### config.mk
export PLATFORM = asap7
export DESIGN_NAME = clk_reset_sequencer
export DESIGN_NICKNAME = d
export VERILOG_FILES = /design/src/rtl/clk_reset_sequencer.sv
export SDC_FILE = /design/constraint.sdc
export NUM_CORES = 1
export LEC_CHECK = 0
export BUFFER_PORTS_ARGS = -buffer_cell BUFx2_ASAP7_75t_R
export CAP_MARGIN = 20
export CORE_ASPECT_RATIO = 1.4
export CORE_MARGIN = 0.75
export CORE_UTILIZATION = 52
export CORNER = BC
export DETAILED_ROUTE_END_ITERATION = 10
export GPL_TIMING_DRIVEN = 0
export PLACE_DENSITY_LB_ADDON = 0.15
export SETUP_SLACK_MARGIN = 30.0
export SLEW_MARGIN = 20
export SYNTH_ARGS = -nofsm -noshare
export SYNTH_HDL_FRONTEND = slang
export SYNTH_SLANG_ARGS = --single-unit
### constraint.sdc
# times in ps, capacitances in fF
create_clock -name clk -period 228 [get_ports clk]
set_input_delay 45.6 -clock clk [delete_from_list [all_inputs] [get_ports clk]]
set_output_delay 45.6 -clock clk [all_outputs]
set_load 1 [all_outputs]
### src/rtl/clk_reset_sequencer.sv
// Power-up / reset sequencer. Waits for the oscillator to settle and the PLL
// to hold lock, then releases the memory, video and CPU reset domains in that
// order and generates the CPU clock enable. It also handles CPU-only soft
// resets, and it re-sequences from WAIT_LOCK whenever lock is lost.
//
// Input handshake: there is no valid/ready pair on this block.
// - soft_reset_req is a level that is sampled on every clk edge.
// - pll_lock is an asynchronous level and is synchronized internally.
// - Every output is a registered level. ce_cpu is a single-cycle strobe.
module clk_reset_sequencer #(
  parameter int STARTUP_CYCLES = 1024,
  parameter int LOCK_FILTER    = 16,
  parameter int STAGE_GAP      = 64,
  parameter int CPU_DIV        = 4
) (
  input  logic       clk,
  input  logic       rst_n,
  input  logic       pll_lock,
  input  logic       soft_reset_req,
  output logic       rst_mem_n,
  output logic       rst_vid_n,
  output logic       rst_cpu_n,
  output logic       ce_cpu,
  output logic       ready,
  output logic [2:0] state
);

  // The counter is sized from the largest timing parameter, plus one spare bit.
  localparam int MAX_AB = (STARTUP_CYCLES > LOCK_FILTER) ? STARTUP_CYCLES : LOCK_FILTER;
  localparam int MAX_CD = (STAGE_GAP > CPU_DIV) ? STAGE_GAP : CPU_DIV;
  localparam int MAX_P  = (MAX_AB > MAX_CD) ? MAX_AB : MAX_CD;
  localparam int CW     = $clog2(MAX_P) + 1;
  localparam int DW     = (CPU_DIV > 1) ? $clog2(CPU_DIV) : 1;

  // Terminal count values, one per timed state.
  localparam logic [CW-1:0] C_HOLD_END = CW'(STARTUP_CYCLES - 1);
  localparam logic [CW-1:0] C_LOCK_END = CW'(LOCK_FILTER - 1);
  localparam logic [CW-1:0] C_GAP_END  = CW'(STAGE_GAP - 1);
  localparam logic [DW-1:0] C_DIV_END  = DW'(CPU_DIV - 1);

  // State encodings. These are exported unchanged on the debug 'state' port.
  localparam logic [2:0] S_HOLD      = 3'd0;
  localparam logic [2:0] S_WAIT_LOCK = 3'd1;
  localparam logic [2:0] S_REL_MEM   = 3'd2;
  localparam logic [2:0] S_REL_VID   = 3'd3;
  localparam logic [2:0] S_RUN       = 3'd4;
  localparam logic [2:0] S_SOFT      = 3'd5;

  logic [2:0]    r_state;
  logic [CW-1:0] r_cnt;
  logic [DW-1:0] r_div;
  logic          r_lock_meta;
  logic          r_lock_s;

  logic [2:0]    w_state_nxt;
  logic [CW-1:0] w_cnt_nxt;
  logic [DW-1:0] w_div_nxt;
  logic          w_ce_nxt;
  logic          w_mem_nxt;
  logic          w_vid_nxt;
  logic          w_cpu_nxt;
  logic          w_ready_nxt;

  // Two-flop synchronizer that brings the asynchronous pll_lock into the clk domain.
  always_ff @(posedge clk or negedge rst_n) begin
    if (!rst_n) begin
      r_lock_meta <= 1'b0;
      r_lock_s    <= 1'b0;
    end else begin
      r_lock_meta <= pll_lock;
      r_lock_s    <= r_lock_meta;
    end
  end

  // Next-state and counter logic. Lock loss takes priority over everything else.
  always_comb begin
    w_state_nxt = r_state;
    w_cnt_nxt   = '0;
    case (r_state)
      S_HOLD: begin
        if (r_cnt == C_HOLD_END) begin
          w_state_nxt = S_WAIT_LOCK;
        end else begin
          w_cnt_nxt = r_cnt + CW'(1);
        end
      end
      S_WAIT_LOCK: begin
        if (r_lock_s) begin
          if (r_cnt == C_LOCK_END) begin
            w_state_nxt = S_REL_MEM;
          end else begin
            w_cnt_nxt = r_cnt + CW'(1);
          end
        end
      end
      S_REL_MEM: begin
        if (!r_lock_s) begin
          w_state_nxt = S_WAIT_LOCK;
        end else if (r_cnt == C_GAP_END) begin
          w_state_nxt = S_REL_VID;
        end else begin
          w_cnt_nxt = r_cnt + CW'(1);
        end
      end
      S_REL_VID: begin
        if (!r_lock_s) begin
          w_state_nxt = S_WAIT_LOCK;
        end else if (r_cnt == C_GAP_END) begin
          w_state_nxt = S_RUN;
        end else begin
          w_cnt_nxt = r_cnt + CW'(1);
        end
      end
      S_RUN: begin
        if (!r_lock_s) begin
          w_state_nxt = S_WAIT_LOCK;
        end else if (soft_reset_req) begin
          w_state_nxt = S_SOFT;
        end
      end
      S_SOFT: begin
        if (!r_lock_s) begin
          w_state_nxt = S_WAIT_LOCK;
        end else if (soft_reset_req) begin
          // A repeated request restarts the pulse, so cnt stays cleared.
          w_state_nxt = S_SOFT;
        end else if (r_cnt == C_GAP_END) begin
          w_state_nxt = S_RUN;
        end else begin
          w_cnt_nxt = r_cnt + CW'(1);
        end
      end
      default: begin
        w_state_nxt = S_HOLD;
      end
    endcase
  end

  // CPU clock-enable divider. It only runs while the FSM stays in RUN.
  always_comb begin
    w_div_nxt = '0;
    w_ce_nxt  = 1'b0;
    if ((r_state == S_RUN) && (w_state_nxt == S_RUN)) begin
      if (r_div == C_DIV_END) begin
        w_div_nxt = '0;
        w_ce_nxt  = 1'b1;
      end else begin
        w_div_nxt = r_div + DW'(1);
      end
    end
  end

  // Reset and ready levels are decoded from the next state, so the registered outputs change on the same edge as the state.
  always_comb begin
    w_mem_nxt   = 1'b0;
    w_vid_nxt   = 1'b0;
    w_cpu_nxt   = 1'b0;
    w_ready_nxt = 1'b0;
    case (w_state_nxt)
      S_REL_MEM: begin
        w_mem_nxt = 1'b1;
      end
      S_REL_VID: begin
        w_mem_nxt = 1'b1;
        w_vid_nxt = 1'b1;
      end
      S_RUN: begin
        w_mem_nxt   = 1'b1;
        w_vid_nxt   = 1'b1;
        w_cpu_nxt   = 1'b1;
        w_ready_nxt = 1'b1;
      end
      S_SOFT: begin
        w_mem_nxt = 1'b1;
        w_vid_nxt = 1'b1;
      end
      default: begin
        w_mem_nxt = 1'b0;
      end
    endcase
  end

  // State, counter, divider and output registers.
  always_ff @(posedge clk or negedge rst_n) begin
    if (!rst_n) begin
      r_state   <= S_HOLD;
      r_cnt     <= '0;
      r_div     <= '0;
      rst_mem_n <= 1'b0;
      rst_vid_n <= 1'b0;
      rst_cpu_n <= 1'b0;
      ce_cpu    <= 1'b0;
      ready     <= 1'b0;
      state     <= 3'd0;
    end else begin
      r_state   <= w_state_nxt;
      r_cnt     <= w_cnt_nxt;
      r_div     <= w_div_nxt;
      rst_mem_n <= w_mem_nxt;
      rst_vid_n <= w_vid_nxt;
      rst_cpu_n <= w_cpu_nxt;
      ce_cpu    <= w_ce_nxt;
      ready     <= w_ready_nxt;
      state     <= w_state_nxt;
    end
  end

endmodule

Word level (Yosys, flattened, before mapping)
Index checks and enable logic that the tools add are counted.
Word-level totals
  output and inout port bits: 8
  register bits: 22
Cells by class
  equality and inequality tests: 13
  $add $sub $neg: 2
  reductions and logical operators: 5
  mux-type cells: 27
Operator list (count)
  $mux W11: 7
  $pmux W11 S4: 1
  $mux W3: 11
  $pmux W3 S6: 1
  $eq A3 B2 Y1 const B: 4
  $eq A3 B3 Y1 const B: 4
  $add A11 B1 Y11 const B: 1
  $eq A11 B10 Y1 const B: 1
  $eq A11 B4 Y1 const B: 1
  $eq A11 B6 Y1 const B: 1
  $mux W1: 5
  $mux W2: 2
  $reduce_or A4 Y1: 1
  $eq A3 B1 Y1 const B: 1
  $logic_not A3 Y1: 1
  $reduce_or A3 Y1: 1
  $add A2 B1 Y2 const B: 1
  $eq A2 B2 Y1 const B: 1
  $reduce_or A2 Y1: 1
  $logic_and A1 B1 Y1: 1

Depth between registers and ports, before layout
Gate-level depths: netlist of the first run.
  depth in word-level cells: 8
  mapped depth: 8
  depth with buffers taken out: 7

Worst setup path after synthesis of the first run
Ideal clock, no wire load.
  path type: register to register
  start point: reg r_cnt[0]
  end point: reg r_div[0]
  cell stages (with the launch flop): 7
  path slack: -4.4 ps
  arrival: 217.3 ps
  period minus slack after synthesis: 232.4 ps
  setup time: 15.1 ps
  buffers on the path: 0
  cells stage by stage: DFFASRHQNx1 OR5x1 OR4x2 XNOR2x1 AO21x1 AND3x2 AND5x1
Between the ends
  cells in the longest elaborated chain, start to end: 8
  elaborated cells between the ends (all ways): 16
  classes of those cells: eq/ne (4); mux (11); reduce/logical (1)
RTL lines
  start: declaration: RTL line 50  | logic [CW-1:0] r_cnt;
  start signal: assignment: RTL line 197  | r_cnt <= w_cnt_nxt;
  $eq A11 B6 Y1: RTL line 99, 108, 127
  $mux W3: RTL line 108, 127
  $mux W3: RTL line 124  | end else if (soft_reset_req) begin
  $mux W3: RTL line 122  | if (!r_lock_s) begin
  $pmux W3 S6 (*): RTL line 79  | case (r_state)
  $eq A3 B3 Y1 (*): RTL line 143  | if ((r_state == S_RUN) && (w_state_nxt == S_RUN)) begin
  $logic_and A1 B1 Y1 (*): RTL line 143
  $mux W2 (*): RTL line 143
  via w_div_nxt[0]: RTL line 57  | logic [DW-1:0] w_div_nxt;
  end signal: assignment: RTL line 198  | r_div <= w_div_nxt;
  end: declaration: RTL line 51  | logic [DW-1:0] r_div;
The timed path passes the listed nets; every way through them passes the cells marked *.

Worst setup path after layout of the first run
  start point: reg r_cnt[2]
  end point: reg r_div[1]
Same word-level chain as after synthesis.

==> results.yml, run 1 <==
status:
  outcome: "finished, final reports clean"
setup_path:
  crit_path_start_kind: "flip-flop"
  cp.arrival_ps: 251
  worstReg2RegStart: "r_cnt[2]"
  cp.required_ps: 253
  path_cells: "OR5x1, OR4x2, XNOR2x1, AO21x1, AND3x4, AND5x2"
  reg2reg_to: "r_div[1]"
  r2r_setup_slack_ps: 2
  criticalPathCategory: "reg2reg"
  cp_num_buf_inv: 0
  critPathSlowestCell: "DFFASRHQNx1"
  critPathTopFamily: "simple AND/OR/NAND/NOR gates"
  reg2reg_depth: 6
  cp_max_fo: 5
  slowest_delay_ps: 50
  cp-end-kind: "flip-flop"
placement:
  port_buffers: 11
  placed_cell_area_sq_um: 19.97
  gp_congestion: 0.5112
  place_ws_ps: -8.564
  dp_hpwl_microns: 212
  dp_cells: 191
job:
  maxCapViolCount: 0
drt:
  via_per_inst: 5.619
  dr.pass1.iters: 2
  wl_m4_microns: 25
  dr_wl_m3_microns: 179
  ant_nets: 0
  wirelength_microns: 306
  drt_iter0_markers: 24
  num_vias: 1180
  drt-m2-wl_microns: 93
  route.detailed.drc: 0
  wl_per_cell_microns: 1.457
clocking:
  ctsHtreeMaxLevel: 1
  clk_latency_ps: 36
  clk_pin_slew_ps: 28
  clock-sinks: 22
  cts-buffers-inserted: 3
  clock_tree.root_cell: "BUFx2"
  clk_path_buf_depth: 2
  cts_hold_buf: 0
  cts_tree: "done"
global_route:
  overflow: 0
  grt_pass1_vias: 1161
  grt_max_degree: 23
  track_usage_pct: 8.335
  grt_first_pass_wirelength_microns: 519
synth:
  yosys.cell_count.top_type: "DFFASRHQNx1"
  synthAdderAreaFrac_pct: 0
  synth.distinct_cells: 28
  synth_top_cell_by_area: "DFFASRHQNx1"
  synth_compound_area_share_pct: 8.275
  synth_comb_area_leader: "simple AND/OR/NAND/NOR gates"
  synth_top_area_share_pct: 50.35
  synth-simple-area-share_pct: 31.25
  synth-warning-count: 1
  syn_area_sq_um: 16.56
  synth_commonest_cells: "22 x DFFASRHQNx1, 12 x INVx1, 10 x AND3x1"
  synth_seq_cells: 22
  synth-xor-area-share_pct: 4.930
  synthArstFlopShare_pct: 100.0
  syn_inst: 111
  syn_avg_cell_area_sq_um: 0.1492
  seq_area_frac_synth_pct: 50.35
  netlist_top_cells_area: "DFFASRHQNx1 50%, AND3x1 5.3%, NAND2x1 4.8%"
  synth-main-ff-cell: "DFFASRHQNx1"
timing:
  slew_violations: 0
  finalHoldViolCount: 0
  fin_crit_ps: 225.6
  fin_skew_ps: 3.227
  final_min_period_over_clock_period_pct: 98.97
  setup_violations: 0
  max-slew-margin-rel_pct: 78.27
  rsz0062_at_grt: "yes"
  fin_setup_tns_ps: 0
  whs_ps: 5.773
  worst_pin_slew_ps: 69.53
  fmax_ghz: 4.432
  fin_ws_ps: 2.356
die:
  rows: 24
  start_util_pct: 53.79
  dieWidth_microns: 6.269
  pin_count: 12
  die-height_microns: 8.177
  coreArea_sq_um: 30.79
  die_area_sq_um: 51.26
power:
  power.density_mw_per_mm2: 8360
  peakVddDrop_uv: 3360
  total_power_mw: 0.1820
  p_leak_nw: 11.49
min_path:
  hold_path_startpoint: "pll_lock"
  worstHoldEndpoint: "r_lock_meta"
  min_path_type: "in2reg"
  hold_depth: 1
finish:
  fin_util_pct: 70.69
  fillers: 158
  nNetsFinal: 167
  syn_to_final_growth_pct: 31.42
  n_antenna_cell: 0
  fin_area_sq_um: 21.77
  fin_cells: 210
  drive_above_1_share_pct: 37.04
layer usage:
layer  track usage, %  share of wire [%]
M7                  0                  0
M6                  0                  0
M4              1.698                8.2
M5              3.245                2.6
M3              18.60                 58
M2              16.58                 30
placed cells by master, fill, tap and decap left out, drive strengths merged:
| cell type | Yosys | final |
|---|---|---|
| BUF | 3 | 32 |
| NAND3 | 1 | 1 |
| DFFASRHQN | 22 | 22 |
| AOI211 | 1 | 1 |
| OR3 | 5 | 5 |
| AO21 | 6 | 6 |
| AND5 | 2 | 2 |
| INV | 13 | 14 |
| NAND2 | 9 | 9 |
| OR5 | 2 | 2 |
| OAI21 | 2 | 2 |
| OA21 | 2 | 2 |
| AND2 | 6 | 6 |
| TIEHI | 1 | 22 |
| XOR2 | 4 | 4 |
| OR4 | 4 | 4 |
| AO32 | 1 | 1 |
| OR2 | 5 | 5 |
| AND4 | 2 | 2 |
| NOR2 | 6 | 6 |
| AND3 | 12 | 12 |
| XNOR2 | 1 | 1 |
| AOI21 | 1 | 1 |
how the worst max path moves through the flow:
stage,end,cells after the start,slack [ps],from
2_1_floorplan,r_div[1],6,2,r_cnt[1]
3_3_place_gp,r_div[1],6,-7,r_cnt[1]
3_5_place_dp,r_div[1],6,-9,r_cnt[1]
4_1_cts,r_div[1],6,3,r_cnt[1]
5_1_grt,r_div[1],6,-2,r_cnt[0]
6_report,r_div[1],6,2,r_cnt[2]
flip-flops by register name, summed over array words and instances (netlist names):
name,flops
r_cnt,11
r_state,3
r_div,2
ce_cpu,1
r_lock_meta,1
r_lock_s,1
ready,1
rst_mem_n,1
rst_vid_n,1
cell families (layout without fill, tap and decap cells):
logic type | count (synthesis) | in the layout
AOI/OAI and AO/OA | 13 | 13
buffers and inverters | 16 | 46
and+or+nand+nor | 54 | 54
xor gates and xnor gates | 5 | 5
other | 1 | 22
DFF | 22 | 22
what timing repair did:
item / 4_1_cts / 5_1_grt
setup buffers: 10 / 5
resized for setup: 1 / 1
gates cloned: 0 / 0
pin swaps: 10 / 4
setup endpoints to repair: 20 / 20
where the power goes:
group	leakage (nW)	switching, mW	internal, mW	total (mW)
clock network	0.179	0.0461	0.0205	0.0666
logic	9.03	0.0134	0.0114	0.0248
registers	2.28	0.00218	0.0884	0.0906
area by class of cell:
class	count	area [sq um]	area share, %
Buffer	3	0.2333	1.072
Clock buffer	3	0.2187	1.005
Clock inverter	1	0.07290	0.3349
Inverter	13	0.5978	2.746
Multi-Input combinational cell	72	7.829	35.97
Sequential cell	22	8.340	38.31
Tap cell	48	1.400	6.430
Tie cell	22	0.9623	4.421
Timing Repair Buffer	26	2.114	9.712
Power figures use the tool's default switching activity.
==> run 2, diff against run 1 <==
CORE_ASPECT_RATIO = default   (was 1.4)
PLACE_DENSITY_LB_ADDON = 0.08   (was 0.15)
TNS_END_PERCENT = 30   (was default)
==> run 2 against run 1 <==
Effect of this change:
- flip-flop and latch count did not move
- total power fell by 4.9%
- largest cell class unchanged
- clock skew fell by 0.57 ps
- critical path type unchanged
- core utilization fell by 0.69 points
- sequential power barely moved
- die area fell by 0.47%
==> results.yml, run 2 (synthesized netlist as in run 1, its figures left out) <==
placement:
  place_ws_ps: -9.846
  dp_cells: 183
  placed_cell_area_sq_um: 19.73
  port_buffers: 11
  dp_hpwl_microns: 197.5
  gp_congestion: 0.5017
timing:
  fin_crit_ps: 226.0
  max-slew-margin-rel_pct: 78.07
  finalHoldViolCount: 0
  whs_ps: 7.691
  setup_violations: 0
  fin_setup_tns_ps: 0
  fmax_ghz: 4.425
  fin_ws_ps: 1.996
  rsz0062_at_grt: "yes"
  slew_violations: 0
  worst_pin_slew_ps: 70.17
  final_min_period_over_clock_period_pct: 99.12
  fin_skew_ps: 2.656
global_route:
  grt_pass1_vias: 1108
  overflow: 0
  track_usage_pct: 7.141
  grt_max_degree: 23
  grt_first_pass_wirelength_microns: 462
clocking:
  cts_tree: "done"
  ctsHtreeMaxLevel: 1
  clk_path_buf_depth: 2
  clk_latency_ps: 34
  clock-sinks: 22
  clk_pin_slew_ps: 25
  cts-buffers-inserted: 3
  clock_tree.root_cell: "BUFx2"
die:
  pin_count: 12
  die-height_microns: 7.143
  start_util_pct: 54.62
  rows: 20
  dieWidth_microns: 7.143
  die_area_sq_um: 51.02
  coreArea_sq_um: 30.33
finish:
  fin_cells: 199
  final_cell_mix: "22 x DFFASRHQNx1, 22 x TIEHIx1, 16 x BUFx2, 13 x BUFx3, 12 x INVx1"
  n_antenna_cell: 0
  largest_reg_flops: 11
  top_regs: "r_cnt x11, r_state x3, r_div x2"
  fillers: 153
  seqCellArea_sq_um: 8.340
  top_register: "r_cnt"
  multi_input_area_sq_um: 7.713
  syn_to_final_growth_pct: 28.17
  fin_area_sq_um: 21.23
  drive_above_1_share_pct: 35.22
  nNetsFinal: 165
min_path:
  hold_path_startpoint: "pll_lock"
  min_path_type: "in2reg"
drt:
  wl_per_cell_microns: 1.397
  dr.pass1.iters: 2
  route.detailed.drc: 0
  drt_iter0_markers: 26
  wirelength_microns: 278
  ant_nets: 0
  via_per_inst: 5.779
  num_vias: 1150
job:
  maxCapViolCount: 0
setup_path:
  reg2reg_depth: 6
  startpoint: "r_cnt[3]"
  cp_max_fo: 5
  r2r_setup_slack_ps: 2
  reg2reg_to: "r_div[1]"
  cp-endpoint: "r_div[1]"
  worstReg2RegStart: "r_cnt[3]"
  crit_path_start_kind: "flip-flop"
  cp.required_ps: 249
  cp-end-kind: "flip-flop"
  criticalPathCategory: "reg2reg"
  cp.arrival_ps: 247
power:
  peakVddDrop_uv: 5091
  p_leak_nw: 11.33
  power.density_mw_per_mm2: 8151
status:
  outcome: "finished, final reports clean"
## run 2: timing repair
action,CTS,global route
pin swaps,15,12
gates resized for setup,3,2
hold buffers,0,0
setup buffers,9,4
setup endpoints to repair,20,20
## run 2: per-layer routing
metal  track usage (%)  routed length [microns]  up-vias
M7                   0                        0        -
M6                   0                        0        0
M5               2.326                        7        0
M4               1.832                       20       11
M3               15.69                      149       52
M2               14.99                      100      641
M1                   -                        -      446
## run 2: per-stage QoR
stage,utilization (%),power (mW)
3_5_place_dp,65.05,0.1110
2_1_floorplan,-,0.1056
3_3_place_gp,65.05,0.1106
4_1_cts,68.61,0.1726
6_report,70.00,0.1730
5_1_grt,70.00,0.1798
## run 2: power by group
part / switching [mW] / total (mW) / internal, mW
logic: 0.0128 / 0.0231 / 0.0103
clock network: 0.0411 / 0.0592 / 0.0181
registers: 0.00240 / 0.0908 / 0.0884
## run 2: cell type report
class	instances	share of cell area, %
buffer	3	1.099
clock buffer	3	1.030
inverter	13	2.816
multi-input combinational	72	36.33
sequential	22	39.29
tap	40	5.495
tie	22	4.533
timing repair buffer	24	9.409
## run 2: worst max-delay path, cell delays in order (launching register included)
cell and delay (ps):
DFFASRHQNx1 51, OR5x1 40, OR4x2 40, XNOR2x1 11, AO21x1 16, AND3x4 22
AND5x1 30
## run 2: worst min-delay path by stage
stage	endpoint	slack, ps	cells past startpoint
detailed placement	r_lock_s	32	1
global placement	r_lock_s	32	1
global route	r_lock_meta	6	1
floorplan	ce_cpu	29	0
CTS	r_lock_meta	7	1
finish	r_lock_meta	8	1
==> run 3, diff against run 2 <==
BUFFER_PORTS_ARGS = -buffer_cell BUFx3_ASAP7_75t_R   (was -buffer_cell BUFx2_ASAP7_75t_R)
GPL_TIMING_DRIVEN = default   (was 0)
REMOVE_ABC_BUFFERS = 1   (was default)
==> run 3 against run 2 <==
Effect of this change:
- total power up 12%
- highest routed layer unchanged
- sequential power down 0.6%
- via count down 2.0%
- critical endpoint is now r_div[0]
- final cell count unchanged
==> results.yml, run 3 (synthesized netlist as in run 1, its figures left out) <==
status:
  outcome: "finished, final reports clean"
global_route:
  grt_first_pass_wirelength_microns: 457
  grt_max_degree: 23
  overflow: 0
  track_usage_pct: 7.172
  grt_pass1_vias: 1064
placement:
  gp_congestion: 0.5066
  port_buffers: 11
  dp_hpwl_microns: 202.2
  dp_cells: 189
  place_ws_ps: 1.098
clocking:
  cts_hold_buf: 0
  ctsHtreeMaxLevel: 1
  clk_latency_ps: 35
  clock-sinks: 22
  clk_path_buf_depth: 2
  cts_tree: "done"
  clock_tree.root_cell: "BUFx2"
  cts-buffers-inserted: 3
  clk_pin_slew_ps: 26
finish:
  syn_to_final_growth_pct: 30.19
  largest_reg_flops: 11
  fin_util_pct: 71.11
  top_register: "r_cnt"
  drive_above_1_share_pct: 35.85
  top_regs: "r_cnt x11, r_state x3, r_div x2"
  fin_cells: 199
  n_antenna_cell: 0
  mostFrequentLayoutCell: "BUFx3"
  final_cell_mix: "26 x BUFx3, 22 x DFFASRHQNx1, 22 x TIEHIx1, 12 x INVx1, 10 x AND3x1"
  fillers: 158
  nNetsFinal: 164
timing:
  fmax_ghz: 4.613
  fin_skew_ps: 2.749
  finalHoldViolCount: 0
  slew_violations: 0
  fin_crit_ps: 216.8
  setup_violations: 0
  rsz0062_at_grt: "yes"
  fin_ws_ps: 11.21
  worst_pin_slew_ps: 48.10
  final_min_period_over_clock_period_pct: 95.08
  max-slew-margin-rel_pct: 84.97
setup_path:
  cp.required_ps: 250
  cp_max_fo: 4
  criticalPathCategory: "reg2reg"
  cp.arrival_ps: 239
  crit_path_start_kind: "flip-flop"
  cp-end-kind: "flip-flop"
drt:
  num_vias: 1127
  dr_wl_m3_microns: 136
  via_per_inst: 5.663
  wl_m4_microns: 16
  wl_per_cell_microns: 1.347
  drt-m2-wl_microns: 107
  ant_nets: 0
  routed.top_layer: "M5"
  dr.pass1.iters: 2
  drt_iter0_markers: 23
  wirelength_microns: 268
  route.detailed.drc: 0
power:
  power.density_mw_per_mm2: 8952
  p_leak_nw: 11.79
  peakVddDrop_uv: 5315
die:
  rows: 20
  pin_count: 12
  start_util_pct: 54.62
  die_area_sq_um: 51.02
  die-height_microns: 7.143
  coreArea_sq_um: 30.33
  dieWidth_microns: 7.143
job:
  maxCapViolCount: 0
min_path:
  min_path_type: "in2reg"
==> run 3: cell types whose count changed in the layout (fill, tap and decap cells not counted) <==
| cell | change |
|---|---|
| AND2x2 | +1 |
| AND2x4 | -1 |
| AND5x1 | -1 |
| AND5x2 | +1 |
| BUFx2 | -13 |
| BUFx3 | +13 |
| BUFx6f | -1 |
| BUFx8 | +1 |
==> run 3: final timing paths <==
kind                              from          end  slack [ps]  depth (start not counted)
max                           r_cnt[0]     r_div[0]          11                          7
min                           pll_lock  r_lock_meta           6                          1
max reg2reg                   r_cnt[0]     r_div[0]          11                          7
min reg2reg                r_lock_meta     r_lock_s          32                          1
max in group asynchronous        rst_n     r_cnt[2]         205                          1
min in group asynchronous        rst_n   r_state[2]          10                          1
==> run 3: power breakdown <==
part | switching (mW) | leakage (nW) | internal [mW]
Sequential | 0.00190 | 2.28 | 0.0884
Clock | 0.0430 | 0.283 | 0.0376
Combinational | 0.0126 | 9.23 | 0.00952
Total | 0.0575 | 11.8 | 0.136
==> run 3: per-stage QoR <==
stage / hold WS, ps / setup TNS (ps) / cell area, sq um / power [mW]
5_1_grt: 3.915 / 0 / 21.56 / 0.2007
3_5_place_dp: 32.36 / 0 / 20.18 / 0.1137
6_report: 5.821 / 0 / 21.56 / 0.1930
4_1_cts: 5.336 / 0 / 21.30 / 0.1941
2_1_floorplan: 28.70 / -11.28 / 17.26 / 0.1056
3_3_place_gp: 32.04 / 0 / 20.18 / 0.1134
==> run 3: cell type report <==
| type | count | area (sq um) | share of cell area, % |
|---|---|---|---|
| Tie cell | 22 | 0.9623 | 4.462 |
| Clock buffer | 4 | 0.3937 | 1.826 |
| Timing Repair Buffer | 26 | 2.274 | 10.55 |
| Sequential cell | 22 | 8.340 | 38.67 |
| Inverter | 13 | 0.5978 | 2.772 |
| Tap cell | 40 | 1.166 | 5.409 |
| Multi-Input combinational cell | 72 | 7.829 | 36.31 |
==> run 3: critical path, stage by stage, from the launching register on <==
cell and delay [ps]:
DFFASRHQNx1 47, BUFx3 17, OR4x2 32, OR4x1 31, AND4x1 15, AOI211x1 11
AND3x4 24, AND5x2 26
==> run 3: timing repair <==
| item | 4_1_cts | 5_1_grt |
|---|---|---|
| setup buffers | 3 | 3 |
| cloned | 0 | 0 |
| gates resized for setup | 4 | 0 |
| setup endpoints to repair | 18 | 16 |
| pin swaps | 9 | 6 |
==> run 3: per-layer routing <==
metal  GRT usage, %  vias up
M3            14.48       51
M4            1.749       13
M6                0        0
M7                0        -
M5            2.842        0
M1                -      446
M2            16.27      617
